## src/rtl/bitmap_scan_if.sv

```systemverilog
// Bitmap scanner handshake bundle: bitmap input port, index output port, flush.
interface bitmap_scan_if #(
  parameter int unsigned WIDTH = 32,
  parameter int unsigned IDXW  = $clog2(WIDTH) + 1
);
  logic              flush;
  logic              in_valid;
  logic              in_ready;
  logic [WIDTH-1:0]  in_data;
  logic              out_valid;
  logic              out_ready;
  logic [IDXW-1:0]   out_idx;
  logic [IDXW-1:0]   out_seq;
  logic              out_last;
  logic              out_empty;

  // Producer/consumer side driving the scanner
  modport master (
    output flush, in_valid, in_data, out_ready,
    input  in_ready, out_valid, out_idx, out_seq, out_last, out_empty
  );

  // Scanner side
  modport slave (
    input  flush, in_valid, in_data, out_ready,
    output in_ready, out_valid, out_idx, out_seq, out_last, out_empty
  );
endinterface

```

## src/rtl/bitmap_scan_ctrl.sv

```systemverilog
// Sequential MSB-first scanner: accepts a bitmap and emits the index of each
// set bit, one per beat, clearing each bit once its beat is accepted.
module bitmap_scan_ctrl #(
  parameter int unsigned WIDTH = 32,
  parameter int unsigned IDXW  = $clog2(WIDTH) + 1
) (
  input  logic          clk,
  input  logic          rst_n,
  bitmap_scan_if.slave  bus
);

  typedef enum logic [1:0] {
    IDLE = 2'd0,
    SCAN = 2'd1,
    ZERO = 2'd2
  } state_t;

  state_t            state;
  logic [WIDTH-1:0]  mask;
  logic [IDXW-1:0]   seq;
  logic              armed;

  logic [IDXW-1:0]   lead_idx;
  logic [WIDTH-1:0]  lead_bit;
  logic              single;

  // Leading-one encoder over the pending mask; higher bits override lower ones
  always_comb begin
    lead_idx = IDXW'(WIDTH);
    lead_bit = '0;
    for (int unsigned i = 0; i < WIDTH; i++) begin
      if (mask[i]) begin
        lead_idx = IDXW'(WIDTH - 1 - i);
        lead_bit = WIDTH'(1) << i;
      end
    end
  end

  // Exactly one bit pending (mask is never zero while scanning)
  assign single = ((mask & (mask - WIDTH'(1))) == '0);

  // Port outputs decoded from registered state; idle outputs are forced to rest values
  assign bus.in_ready  = (state == IDLE) & armed & ~bus.flush;
  assign bus.out_valid = (state != IDLE);
  assign bus.out_idx   = (state == SCAN) ? lead_idx : IDXW'(WIDTH);
  assign bus.out_seq   = (state == SCAN) ? seq : '0;
  assign bus.out_last  = ((state == SCAN) & single) | (state == ZERO);
  assign bus.out_empty = (state == ZERO);

  // Scan FSM with mask and beat counter; flush overrides every state
  always_ff @(posedge clk or negedge rst_n) begin
    if (!rst_n) begin
      state <= IDLE;
      mask  <= '0;
      seq   <= '0;
      armed <= 1'b0;
    end else begin
      armed <= 1'b1;
      if (bus.flush) begin
        state <= IDLE;
        mask  <= '0;
        seq   <= '0;
      end else begin
        case (state)
          IDLE: begin
            if (bus.in_valid && bus.in_ready) begin
              mask  <= bus.in_data;
              seq   <= '0;
              state <= (bus.in_data != '0) ? SCAN : ZERO;
            end
          end
          SCAN: begin
            if (bus.out_ready) begin
              mask <= mask & ~lead_bit;
              if (single) begin
                seq   <= '0;
                state <= IDLE;
              end else begin
                seq <= seq + IDXW'(1);
              end
            end
          end
          ZERO: begin
            if (bus.out_ready) begin
              state <= IDLE;
            end
          end
          default: begin
            state <= IDLE;
            mask  <= '0;
            seq   <= '0;
          end
        endcase
      end
    end
  end

endmodule

```

## src/flat_wrapper.sv

```systemverilog
// flat-port wrapper written by rule: the top's interface ports become plain ports
module bitmap_scan_ctrl_flat 
#(
  parameter int unsigned WIDTH = 32,
  parameter int unsigned IDXW  = $clog2(WIDTH) + 1
)
  (clk, rst_n, bus_flush, bus_in_valid, bus_in_data, bus_out_ready, bus_in_ready, bus_out_valid, bus_out_idx, bus_out_seq, bus_out_last, bus_out_empty);
  bitmap_scan_if #(.WIDTH(WIDTH), .IDXW(IDXW)) bus_i ();
  input  logic clk;
  input  logic rst_n;
  input wire logic [$bits(bus_i.flush)-1:0] bus_flush;
  input wire logic [$bits(bus_i.in_valid)-1:0] bus_in_valid;
  input wire logic [$bits(bus_i.in_data)-1:0] bus_in_data;
  input wire logic [$bits(bus_i.out_ready)-1:0] bus_out_ready;
  output wire logic [$bits(bus_i.in_ready)-1:0] bus_in_ready;
  output wire logic [$bits(bus_i.out_valid)-1:0] bus_out_valid;
  output wire logic [$bits(bus_i.out_idx)-1:0] bus_out_idx;
  output wire logic [$bits(bus_i.out_seq)-1:0] bus_out_seq;
  output wire logic [$bits(bus_i.out_last)-1:0] bus_out_last;
  output wire logic [$bits(bus_i.out_empty)-1:0] bus_out_empty;
  assign bus_i.flush = bus_flush;
  assign bus_i.in_valid = bus_in_valid;
  assign bus_i.in_data = bus_in_data;
  assign bus_i.out_ready = bus_out_ready;
  assign bus_in_ready = bus_i.in_ready;
  assign bus_out_valid = bus_i.out_valid;
  assign bus_out_idx = bus_i.out_idx;
  assign bus_out_seq = bus_i.out_seq;
  assign bus_out_last = bus_i.out_last;
  assign bus_out_empty = bus_i.out_empty;
  bitmap_scan_ctrl #(.WIDTH(WIDTH), .IDXW(IDXW)) u_core (.clk(clk), .rst_n(rst_n), .bus(bus_i));
endmodule
```

## config.mk

```make
export PLATFORM = asap7
export DESIGN_NAME = bitmap_scan_ctrl_flat
export DESIGN_NICKNAME = d
export VERILOG_FILES = /design/src/rtl/bitmap_scan_if.sv /design/src/rtl/bitmap_scan_ctrl.sv /design/src/flat_wrapper.sv
export SDC_FILE = /design/constraint.sdc
export NUM_CORES = 1
export LEC_CHECK = 0
export BUFFER_PORTS_ARGS = -buffer_cell BUFx2_ASAP7_75t_R
export CORE_AREA = 1 1 10.5 10.7
export CORNER = TC
export DETAILED_ROUTE_END_ITERATION = 6
export DIE_AREA = 0 0 11.5 11.7
export GPL_TIMING_DRIVEN = 0
export MAX_ROUTING_LAYER = M5
export PLACE_DENSITY = 0.78
export SKIP_CTS_REPAIR_TIMING = 1
export SYNTH_ARGS = -nofsm -noshare
export SYNTH_HDL_FRONTEND = slang
export SYNTH_SLANG_ARGS = --single-unit
```

## constraint.sdc

```tcl
# times in ps, capacitances in fF
create_clock -name clk -period 350 [get_ports clk]
set_input_delay 70 -clock clk [delete_from_list [all_inputs] [get_ports clk]]
set_output_delay 70 -clock clk [all_outputs]
set_load 1 [all_outputs]
```

# Word level (Yosys, flattened, before mapping)

Index checks and enable logic that the tools add are counted.

Input bits: 37
Output and inout port bits: 16
Word-level logic and storage cells: 110
Register bits: 41

Bitwise gates (word level): 8
Reductions and logical operators: 7
Equal/unequal tests: 7
$add $sub $neg: 2
Multiplexer cells: 82

Operators by type and width:

| kind                    | number |
|---|---|
| $mux W6                 | 39 |
| $mux W32                | 4 |
| $pmux W32 S3            | 1 |
| $and A32 B32 Y32        | 2 |
| $logic_not A32 Y1       | 1 |
| $not A32 Y32            | 1 |
| $reduce_bool A32 Y1     | 1 |
| $sub A32 B1 Y32 const B | 1 |
| $mux W31                | 1 |
| $mux W30                | 1 |
| $mux W29                | 1 |
| $mux W28                | 1 |
| $mux W27                | 1 |
| $mux W26                | 1 |
| $mux W25                | 1 |
| $mux W24                | 1 |
| $mux W23                | 1 |
| $mux W22                | 1 |
| $mux W21                | 1 |
| $mux W20                | 1 |
| $mux W19                | 1 |
| $mux W18                | 1 |
| $pmux W6 S3             | 1 |
| $mux W17                | 1 |
| 30 further kinds        | 40 |

# Logic depth before layout (Yosys ltp)

Gate-level depths: netlist (run 1).

Depth in word-level cells: 37
Depth in mapped cells: 10
Gate-level depth less buffers: 8

# Worst setup path after synthesis (run 1)

OpenSTA, ideal clock, no wires.

Kind: reg2out
From: register u_core.mask[4]
To: output bus_out_last
Path buffers: 1
Setup slack: -32.3 ps
Stages on the path, launching flop included: 9
Data arrival time: 312.3 ps
Cells stage by stage: DFFASRHQNx1 -> AND4x1 -> BUFx4f -> AND4x1 -> OA22x2 -> AND5x2 -> AND4x1 -> AND3x1 -> OR2x2

Word-level cells in the longest chain between the ends: 5

RTL lines:

| what                   | line                   | text |
|---|---|---|
| from (decl)            | bitmap_scan_ctrl.sv:19 | `logic [WIDTH-1:0] mask;` |
| from (signal assigned) | bitmap_scan_ctrl.sv:67 | `mask <= bus.in_data;` |
| from (signal assigned) | bitmap_scan_ctrl.sv:74 | `mask <= mask & ~lead_bit;` |
| $sub A32 B1 Y32        | bitmap_scan_ctrl.sv:40 | `assign single = ((mask & (mask - WIDTH'(1))) == '0);` |
| $and A32 B32 Y32 *     | bitmap_scan_ctrl.sv:40 |  |
| $logic_not A32 Y1 *    | bitmap_scan_ctrl.sv:40 |  |
| $and A1 B1 Y1 *        | bitmap_scan_ctrl.sv:47 | `assign bus.out_last = ((state == SCAN) & single) \| (state == ZERO);` |
| $or A1 B1 Y1 *         | bitmap_scan_ctrl.sv:47 |  |
| to (decl)              | flat_wrapper.sv:19     | `output wire logic [$bits(bus_i.out_last)-1:0] bus_out_last;` |

Every way passes the cells marked *; elsewhere a longest branch is shown, timed or not.

# Worst setup path in the final report (run 1)

From: register u_core.mask[10]
To: output bus_out_last

The elaborated chain is that of the path after synthesis.

==> run summary, run 1 <==
Drt first pass iters: 4
Clk_skew: 6.29 ps
Die span in y: 11.7 um
Seq/Total Area, Yosys: 0.332
Minimum clock period: 471 ps
Worst-path clk slew: 37 ps
Final WL: 1210 um
Gr ovfl total: 0
Port Buffers: 51
Rows: 35
H-tree depth: 2
Hold Fails Final Rpt: 0
FF-to-FF End: u_core.seq[1]
Via count: 4,217
CP Max Fanout: 10
Vias/cell: 7.44
Sw power: 0.239 mW
Maximum clock rate: 2.12 GHz
Syn_area_per_cell: 0.128 sq um
CTS tree: done
FFs w/ async S/R, synth: 1.00
Worst Path Arrival: 401 ps
Die area: 135 sq um
Int Pwr: 0.342 mW
Share of cells above drive strength 1: 0.392
PwrDens: 9880 nW/um^2
DRC errors left: 0
Max-slew headroom: 0.413
IO Count: 53
1st-iter DRT viols: 126
CTS Sinks: 41
CTS buffer count: 5
# setup viols final: 14
Gr usage total: 0.136
Pin count of the biggest net entering global routing: 42
Critical Path Source: u_core.mask[10]
Area leader, netlist: DFFASRHQNx1
Ranking of synthesized cells by area: DFFASRHQNx1 33%, AO21x1 9.5%, AND3x1 4.5%
Clk pwr share: 0.121
Inserted Diodes: 0
Required time of the critical path: 280 ps
Final Power: 0.581 mW
Nets: 534
Pleak: 45.9 nW
CP endpoint kind: primary output
Dpl cells: 526
Final cell count without fillers: 567
Synth warn: 1
Core area: 89.3 sq um
Post-DR wirelength/cell: 2.14 um
Worst r2r src: u_core.mask[7]
Crit start category: flop
Final Max Slew Viols: 0
Final period utilization: 1.35
Initial core utilization: 0.524
WL M2: 408 um
Skew-Pair Late Insertion Delay: 55 ps
WL M4: 164 um
GPL Wtd Cong: 0.699
Worst setup endpoint: bus_out_last
Setup WS post-layout: -121 ps
Synth cell types: 35
Switch share: 0.412
Most used DFF post-synth: DFFASRHQNx1
Antenna-violating nets left: 0
Floorplan die width: 11.5 um
Mapped cell area: 46.8 sq um
Logic pwr share: 0.626
Mapped Cells: 364
Area growth syn-to-layout: 25.7%
Vias in the first global route: 3,583
Synth Register Bits: 41
FF-to-FF setup slack: -20 ps
Peak VDD IR: 2.77 mV
Post-synth top area share: 0.332
Crit Path Category: flop to primary output
RSZ-0062 raised after global routing: true
Worst R2R Path Depth: 9
Sequential share of power: 0.252
Worst slew pin tran: 188 ps
Failing checks: setup timing
MaxCap Viol Count: 0
Detail Placement HPWL: 895 um
Worst Hold Class: input port to flop
M3 routed WL: 601 um
Global-route wire length before repair: 1810 um
Status: finished with violations
Clock buffer depth: 2
Root buffer cell: BUFx2
[kinds of logic after synthesis]
logic type                 after synthesis  synth area share
AOI/OAI and AO/OA                      126             0.279
xor gates and xnor gates                 2           0.00686
adders and majority gates                3           0.00842
buffers and inverters                   61            0.0963
DFF                                     41             0.332
other                                    1          0.000935
and+or+nand+nor                        130             0.276
[critical path, cell delays in order, from the launching register on]
cell,delay [ps]
DFFASRHQNx1,63
BUFx4f,27
AND4x2,50
AND3x2,40
OA21x2,25
AND5x2,38
AND4x1,35
AND3x1,29
OR2x2,20
BUFx3,16
[cell usage after synthesis (all sizes together) (6+ instances only)]
| library cell | number |
|---|---|
| NAND2 | 14 |
| OA211 | 9 |
| BUF | 25 |
| OR4 | 9 |
| OR5 | 6 |
| AO21 | 52 |
| INV | 36 |
| AND4 | 19 |
| NOR2 | 13 |
| OR3 | 6 |
| AO32 | 15 |
| AOI21 | 14 |
| OA21 | 15 |
| DFFASRHQN | 41 |
| AND5 | 9 |
| OAI21 | 18 |
| AND3 | 27 |
| AND2 | 22 |
[registers in the layout, indices dropped and copies added (netlist names)]
| register | count |
|---|---|
| u_core.state | 2 |
| u_core.seq | 6 |
| u_core.armed | 1 |
| u_core.mask | 32 |
[cell usage in the layout, fill, tap and decap left out, drive strengths merged, types with 15 or more instances in the layout]
master / count
AND2: 22
AND3: 27
AND4: 19
AO21: 52
AO32: 15
BUF: 117
DFFASRHQN: 41
INV: 36
OA21: 15
OAI21: 18
TIEHI: 42
[routing by layer]
metal | up-vias | global-route usage | share of wire
M1 | 1557 | - | -
M2 | 2215 | 0.249 | 0.34
M3 | 395 | 0.211 | 0.50
M4 | 50 | 0.0235 | 0.14
M5 | 0 | 0.0229 | 0.033
M6 | 0 | - | 0
M7 | - | - | 0
[cell type report]
| cell class | instances | area (sq um) |
|---|---|---|
| fill | 494 | 30.5 |
| multi-input combinational | 261 | 27.2 |
| sequential | 41 | 15.5 |
| timing repair buffer | 85 | 7.00 |
| buffer | 25 | 2.97 |
| tap | 70 | 2.04 |
| tie | 42 | 1.84 |
| inverter | 36 | 1.60 |
| clock buffer | 7 | 0.612 |
[worst min path at each step]
| stage | from | end | slack [ps] | cells after the start |
|---|---|---|---|---|
| 6_report | bus_in_data[26] | u_core.mask[26] | 29 | 2 |
| 3_5_place_dp | u_core.seq[1] | u_core.seq[1] | 60 | 1 |
| 3_3_place_gp | u_core.seq[1] | u_core.seq[1] | 58 | 1 |
| 5_1_grt | bus_in_data[10] | u_core.mask[10] | 26 | 2 |
| 4_1_cts | bus_in_data[10] | u_core.mask[10] | 30 | 2 |
| 2_1_floorplan | rst_n | u_core.armed | 49 | 0 |
[stage by stage]
stage / hold slack, ps / util / setup TNS, ps / area, sq um / worst slack (ps)
3_3_place_gp: 58.5 / 0.609 / -402 / 54.4 / -65.4
3_5_place_dp: 59.8 / 0.609 / -468 / 54.4 / -64.9
2_1_floorplan: 48.8 / - / -36.5 / 48.6 / -25.9
6_report: 29.4 / 0.658 / -518 / 58.8 / -121
5_1_grt: 26.2 / 0.658 / -640 / 58.8 / -130
4_1_cts: 30.1 / 0.616 / -964 / 55.0 / -130
[power groups by stage]
stage	clock network [mW]	registers, mW	logic [mW]
after floorplan	0	0.149	0.262
after global placement	0	0.153	0.304
after detailed placement	0	0.154	0.305
after CTS	0.0706	0.150	0.306
after global routing	0.0747	0.148	0.376
final	0.0704	0.147	0.364
No activity file was read; power rests on OpenSTA's default activity.
==> inputs of run 2 (changes only) <==
--- a/config.mk
+++ b/config.mk
@@ -6,13 +6,13 @@
 export NUM_CORES = 1
 export LEC_CHECK = 0
 export BUFFER_PORTS_ARGS = -buffer_cell BUFx2_ASAP7_75t_R
-export CORE_AREA = 1 1 10.5 10.7
+export CORE_AREA = 1 1 8.3 13.8
 export CORNER = TC
 export DETAILED_ROUTE_END_ITERATION = 6
-export DIE_AREA = 0 0 11.5 11.7
+export DIE_AREA = 0 0 9.3 14.8
 export GPL_TIMING_DRIVEN = 0
 export MAX_ROUTING_LAYER = M5
-export PLACE_DENSITY = 0.78
+export PLACE_DENSITY = 0.77
 export SKIP_CTS_REPAIR_TIMING = 1
 export SYNTH_ARGS = -nofsm -noshare
 export SYNTH_HDL_FRONTEND = slang
==> run summary, run 2 (same netlist as run 1, synthesis figures left out) <==
Status: finished with violations (unchanged)
Failing checks: setup timing (unchanged)
Rows: 47 (was 35)
CTS Sinks: 41 (unchanged)
Root buffer cell: BUFx4 (was BUFx2)
Minimum clock period: 476 ps (was 471 ps)
Filler cell count: 579 (was 494)
Share of cells above drive strength 1: 0.388 (was 0.392)
Global-route wire length before repair: 1890 um (was 1810 um)
Pin count of the biggest net entering global routing: 42 (unchanged)
CTS tree: done (unchanged)
Port Buffers: 51 (unchanged)
Crit Path Category: flop to primary output (unchanged)
Die span in y: 14.8 um (was 11.7 um)
Switch share: 0.423 (was 0.412)
Multi-input gate area: 27.0 sq um (was 27.2 sq um)
Dpl cell area: 55.1 sq um (was 54.4 sq um)
Crit start category: flop (unchanged)
Clk_skew: 4.81 ps (was 6.29 ps)
Hold Fails Final Rpt: 0 (unchanged)
Pleak: 45.6 nW (was 45.9 nW)
Setup WS post-layout: -126 ps (was -121 ps)
WHS Path Cells: 2 (unchanged)
Maximum clock rate: 2.10 GHz (was 2.12 GHz)
Final WL: 1250 um (was 1210 um)
MaxCap Viol Count: 0 (unchanged)
Inserted Diodes: 0 (unchanged)
GPL Wtd Cong: 0.654 (was 0.699)
Largest register FFs: 32 (unchanged)
Antenna-violating nets left: 0 (unchanged)
Initial core utilization: 0.509 (was 0.524)
Final Power: 0.581 mW (about the same)
Drt first pass iters: 4 (unchanged)
Largest regs: u_core.mask x32, u_core.seq x6, u_core.state x2 (unchanged)
Min Hold Slack: 28.1 ps (was 29.4 ps)
IO Count: 53 (unchanged)
Vias in the first global route: 3,842 (was 3,583)
Sw power: 0.246 mW (was 0.239 mW)
Final Max Slew Viols: 0 (unchanged)
Via count: 4,160 (was 4,217)
# setup viols final: 14 (unchanged)
Register Area: 15.5 sq um (unchanged)
DRC errors left: 0 (unchanged)
FF-to-FF End: u_core.seq[1] (unchanged)
Worst R2R Path Depth: 9 (unchanged)
Worst r2r src: u_core.mask[9] (was u_core.mask[7])
Skew-Pair Late Insertion Delay: 59 ps (was 55 ps)
Final Util: 0.641 (was 0.658)
Post-DR wirelength/cell: 2.12 um (was 2.14 um)
Worst Hold Path EP: u_core.mask[10] (was u_core.mask[26])
Peak VDD IR: 3.18 mV (was 2.77 mV)
Die area: 138 sq um (was 135 sq um)
Worst slew pin tran: 201 ps (was 188 ps)
Gr usage total: 0.144 (was 0.136)
Detail Placement HPWL: 983 um (was 895 um)
Max-slew headroom: 0.370 (was 0.413)
Area growth syn-to-layout: 25.9% (was 25.7%)
Required time of the critical path: 280 ps (about the same)
Largest Register: u_core.mask (unchanged)
Final period utilization: 1.36 (was 1.35)
Worst-path clk slew: 29 ps (was 37 ps)
Total negative setup slack: -533 ps (was -518 ps)
Worst Path Arrival: 406 ps (was 401 ps)
RSZ-0062 raised after global routing: true (unchanged)
Nets: 528 (was 534)
Clock buffer depth: 2 (unchanged)
H-tree depth: 2 (unchanged)
CP Max Fanout: 7 (was 10)
Gr ovfl total: 0 (unchanged)
Core area: 91.8 sq um (was 89.3 sq um)
Int Pwr: 0.336 mW (was 0.342 mW)
Commonest non-fill, non-tap cells in the layout: 53 x BUFx2, 51 x AO21x1, 42 x TIEHIx1 (was 58 x BUFx2, 51 x AO21x1, 42 x BUFx3, 42 x TIEHIx1, 41 x DFFASRHQNx1)
PwrDens: 9870 nW/um^2 (was 9880 nW/um^2)
Critical Path Source: u_core.mask[9] (was u_core.mask[10])
Cell area after layout: 58.9 sq um (was 58.8 sq um)
CTS buffer count: 5 (unchanged)
Logic pwr share: 0.601 (was 0.626)
Most common cell after layout, fill and taps aside: BUFx2 (unchanged)
CP endpoint kind: primary output (unchanged)
Worst Hold Class: input port to flop (unchanged)
Sequential share of power: 0.258 (was 0.252)
Floorplan die width: 9.30 um (was 11.5 um)
Clk pwr share: 0.141 (was 0.121)
Worst Hold Launch: bus_in_data[10] (was bus_in_data[26])
FF-to-FF setup slack: -20 ps (about the same)
1st-iter DRT viols: 78 (was 126)
Vias/cell: 7.10 (was 7.44)
## run 2: layout make-up
class                      count  share of cell area
multi-input combinational    261               0.459
sequential                    41               0.264
timing repair buffer          79               0.107
buffer                        25              0.0522
tap                           94              0.0465
tie                           42              0.0312
inverter                      36              0.0275
clock buffer                   5             0.00867
clock inverter                 3             0.00446
## run 2: routing by layer
layer  track usage  routed length (um)  vias to the layer above
M1               -                   -                     1546
M2           0.180                 340                     2220
M3           0.272                 725                      306
M4          0.0172                  79                       88
M5          0.0627                  99                        0
M6               -                   0                        0
M7               -                   0                        -
## run 2: worst max path at each step
| stage | to | slack [ps] | cells after the start |
|---|---|---|---|
| final | bus_out_last | -126 | 8 |
| after global routing | bus_out_last | -131 | 9 |
| after CTS | bus_out_last | -133 | 9 |
| after detailed placement | bus_out_last | -66 | 9 |
| after global placement | bus_out_last | -64 | 9 |
| after floorplan | bus_out_last | -26 | 8 |
## run 2: per-stage QoR
| stage | instances | worst slack [ps] |
|---|---|---|
| after global routing | 586 | -131 |
| after floorplan | 405 | -25.9 |
| final | 586 | -126 |
| after CTS | 558 | -133 |
| after detailed placement | 550 | -65.7 |
| after global placement | 550 | -63.9 |
## run 2: critical path, cell delays in order (launching register included)
cell         delay [ps]
DFFASRHQNx1          85
AND4x2               57
AND4x1               46
OA22x2               29
AND5x2               31
AND4x1               34
AND3x1               27
OR2x2                19
BUFx3                16
## run 2: power by group through the flow
stage          registers (mW)  logic (mW)  clock network (mW)
2_1_floorplan           0.149       0.262                   0
3_3_place_gp            0.154       0.306                   0
3_5_place_dp            0.155       0.308                   0
4_1_cts                 0.151       0.309              0.0827
5_1_grt                 0.151       0.359              0.0866
6_report                0.150       0.349              0.0819
==> inputs of run 3 (changes only) <==
--- a/config.mk
+++ b/config.mk
@@ -13,7 +13,6 @@
 export GPL_TIMING_DRIVEN = 0
 export MAX_ROUTING_LAYER = M5
 export PLACE_DENSITY = 0.77
-export SKIP_CTS_REPAIR_TIMING = 1
 export SYNTH_ARGS = -nofsm -noshare
 export SYNTH_HDL_FRONTEND = slang
 export SYNTH_SLANG_ARGS = --single-unit
==> run summary, run 3 (same netlist as run 1, synthesis figures left out) <==
Required time of the critical path: 280 ps (about the same)
Share of cells above drive strength 1: 0.412 (was 0.388)
Crit. path cell count: 9 (was 8)
Post-DR wirelength/cell: 2.19 um (was 2.12 um)
Multi-input gate area: 27.4 sq um (was 27.0 sq um)
Gr usage total: 0.157 (was 0.144)
Die span in y: 14.8 um (unchanged)
Initial core utilization: 0.509 (unchanged)
Register Area: 15.5 sq um (unchanged)
Skew-Pair Late Insertion Delay: 59 ps (about the same)
Inserted Diodes: 0 (unchanged)
Crit-path leading delay family: simple AND/OR/NAND/NOR gates (unchanged)
Largest register FFs: 32 (unchanged)
Antenna-violating nets left: 0 (unchanged)
GPL Wtd Cong: 0.654 (unchanged)
Final Max Slew Viols: 0 (unchanged)
Final cell count without fillers: 609 (was 586)
FF-to-FF End: u_core.seq[1] (unchanged)
RSZ-0062 raised after global routing: true (unchanged)
Pin count of the biggest net entering global routing: 42 (unchanged)
CTS Sinks: 41 (unchanged)
CTS tree: done (unchanged)
Cell area after layout: 61.4 sq um (was 58.9 sq um)
Hold_buf cts: 0
DRC errors left: 0 (unchanged)
# setup viols final: 14 (unchanged)
Gr ovfl total: 0 (unchanged)
Floorplan die width: 9.30 um (unchanged)
M3 routed WL: 769 um (was 725 um)
Final Util: 0.669 (was 0.641)
Global-route wire length before repair: 2040 um (was 1890 um)
Minimum clock period: 471 ps (was 476 ps)
PwrDens: 9970 nW/um^2 (was 9870 nW/um^2)
Core area: 91.8 sq um (unchanged)
Commonest non-fill, non-tap cells in the layout: 60 x BUFx3, 52 x BUFx2, 51 x AO21x1 (was 53 x BUFx2, 51 x AO21x1, 42 x TIEHIx1)
CTS buffer count: 5 (unchanged)
Vias in the first global route: 4,171 (was 3,842)
IO Count: 53 (unchanged)
Dpl cell area: 55.1 sq um (unchanged)
WL M4: 93 um (was 79 um)
Drt first pass iters: 4 (unchanged)
Final WL: 1340 um (was 1250 um)
Die area: 138 sq um (unchanged)
1st-iter DRT viols: 106 (was 78)
Worst r2r src: u_core.mask[9] (unchanged)
Largest regs: u_core.mask x32, u_core.seq x6, u_core.state x2 (unchanged)
Min Hold Slack: 28.9 ps (was 28.1 ps)
Pleak: 49.4 nW (was 45.6 nW)
Crit-path most repeated cell: AND4x1 (unchanged)
MaxCap Viol Count: 0 (unchanged)
FF-to-FF setup slack: -13 ps (was -20 ps)
Port Buffers: 51 (unchanged)
H-tree depth: 2 (unchanged)
CP Max Fanout: 7 (unchanged)
Detail Placement HPWL: 983 um (unchanged)
Clk_skew: 4.24 ps (was 4.81 ps)
Worst slew pin tran: 201 ps (about the same)
Rows: 47 (unchanged)
Filler cell count: 541 (was 579)
Nets: 551 (was 528)
WP buf/inv: 2 (was 1)
Critical Path Source: u_core.mask[7] (was u_core.mask[9])
Via count: 4,372 (was 4,160)
Crit Path Category: flop to primary output (unchanged)
Worst-path cell chain: AND4x1 > BUFx6f > AND4x1 > OA22x2 > AND5x2 > AND4x1 > AND3x1 > OR2x2 > BUFx3 (was AND4x2 > AND4x1 > OA22x2 > AND5x2 > AND4x1 > AND3x1 > OR2x2 > BUFx3)
Worst setup endpoint: bus_out_last (unchanged)
Critical Path Max Stage Delay: 77 ps (was 85 ps)
Status: finished with violations (unchanged)
Maximum clock rate: 2.12 GHz (was 2.10 GHz)
Worst-path clk slew: 28 ps (was 29 ps)
Vias/cell: 7.18 (was 7.10)
Slowest CP cell: DFFASRHQNx1 (unchanged)
Worst Path Arrival: 401 ps (was 406 ps)
Dpl cells: 550 (unchanged)
WL M2: 347 um (was 340 um)
Max-slew headroom: 0.372 (was 0.370)
Crit start category: flop (unchanged)
Final Power: 0.612 mW (was 0.581 mW)
Total negative setup slack: -475 ps (was -533 ps)
Worst Hold Class: input port to flop (unchanged)
Peak VDD IR: 3.18 mV (about the same)
Failing checks: setup timing (unchanged)
Worst R2R Path Depth: 9 (unchanged)
Area growth syn-to-layout: 31.3% (was 25.9%)
Setup WS post-layout: -121 ps (was -126 ps)
Root buffer cell: BUFx4 (unchanged)
Clock buffer depth: 2 (unchanged)
Most common cell after layout, fill and taps aside: BUFx3 (was BUFx2)
CP endpoint kind: primary output (unchanged)
Hold Fails Final Rpt: 0 (unchanged)
Dpl ws: -65.7 ps (unchanged)
Final period utilization: 1.35 (was 1.36)
Largest Register: u_core.mask (unchanged)
==> run 3: metal layers <==
metal  up-vias  part of all wire  track usage
M1        1592                 -            -
M2        2345              0.26        0.190
M3         339              0.58        0.296
M4          96             0.070       0.0181
M5           0             0.093       0.0750
M6           0                 0            -
M7           -                 0            -
==> run 3: final cells by class <==
type	instances	share of cell area
multi-input cells	261	0.446
flip-flops and latches	41	0.253
repair buffers	103	0.141
plain buffers	24	0.0475
well taps	94	0.0446
tie cells	42	0.0299
inverters	36	0.0259
clock buffers	5	0.00831
clock inverters	3	0.00427
==> run 3: timing repair <==
action | 4_1_cts | 5_1_grt
endpoints found under the setup margin | 29 | 27
resized for setup | 20 | 6
pin swaps | 17 | 17
setup buffers | 44 | 8
==> run 3: how the worst min path moves through the flow <==
stage / start / end / slack [ps] / depth (start not counted)
floorplan: rst_n / u_core.armed / 49 / 0
global placement: u_core.seq[1] / u_core.seq[1] / 59 / 1
detailed placement: u_core.seq[1] / u_core.seq[1] / 60 / 1
CTS: bus_in_data[13] / u_core.mask[13] / 29 / 2
global route: bus_in_data[13] / u_core.mask[13] / 26 / 2
finish: bus_in_data[18] / u_core.mask[18] / 29 / 2
==> run 3: worst register-to-register path: cells and delay by family (launching register included) <==
kind | cells | stage delay, ps
flip-flops | 1 | 79
AND/OR/NAND/NOR | 3 | 93
buffers and inverters | 1 | 31
AO/OA/AOI/OAI | 5 | 143
==> run 3: power by group <==
part	internal, mW	switching [mW]
combinational	0.203	0.185
clock	0.0303	0.0512
sequential	0.125	0.0188
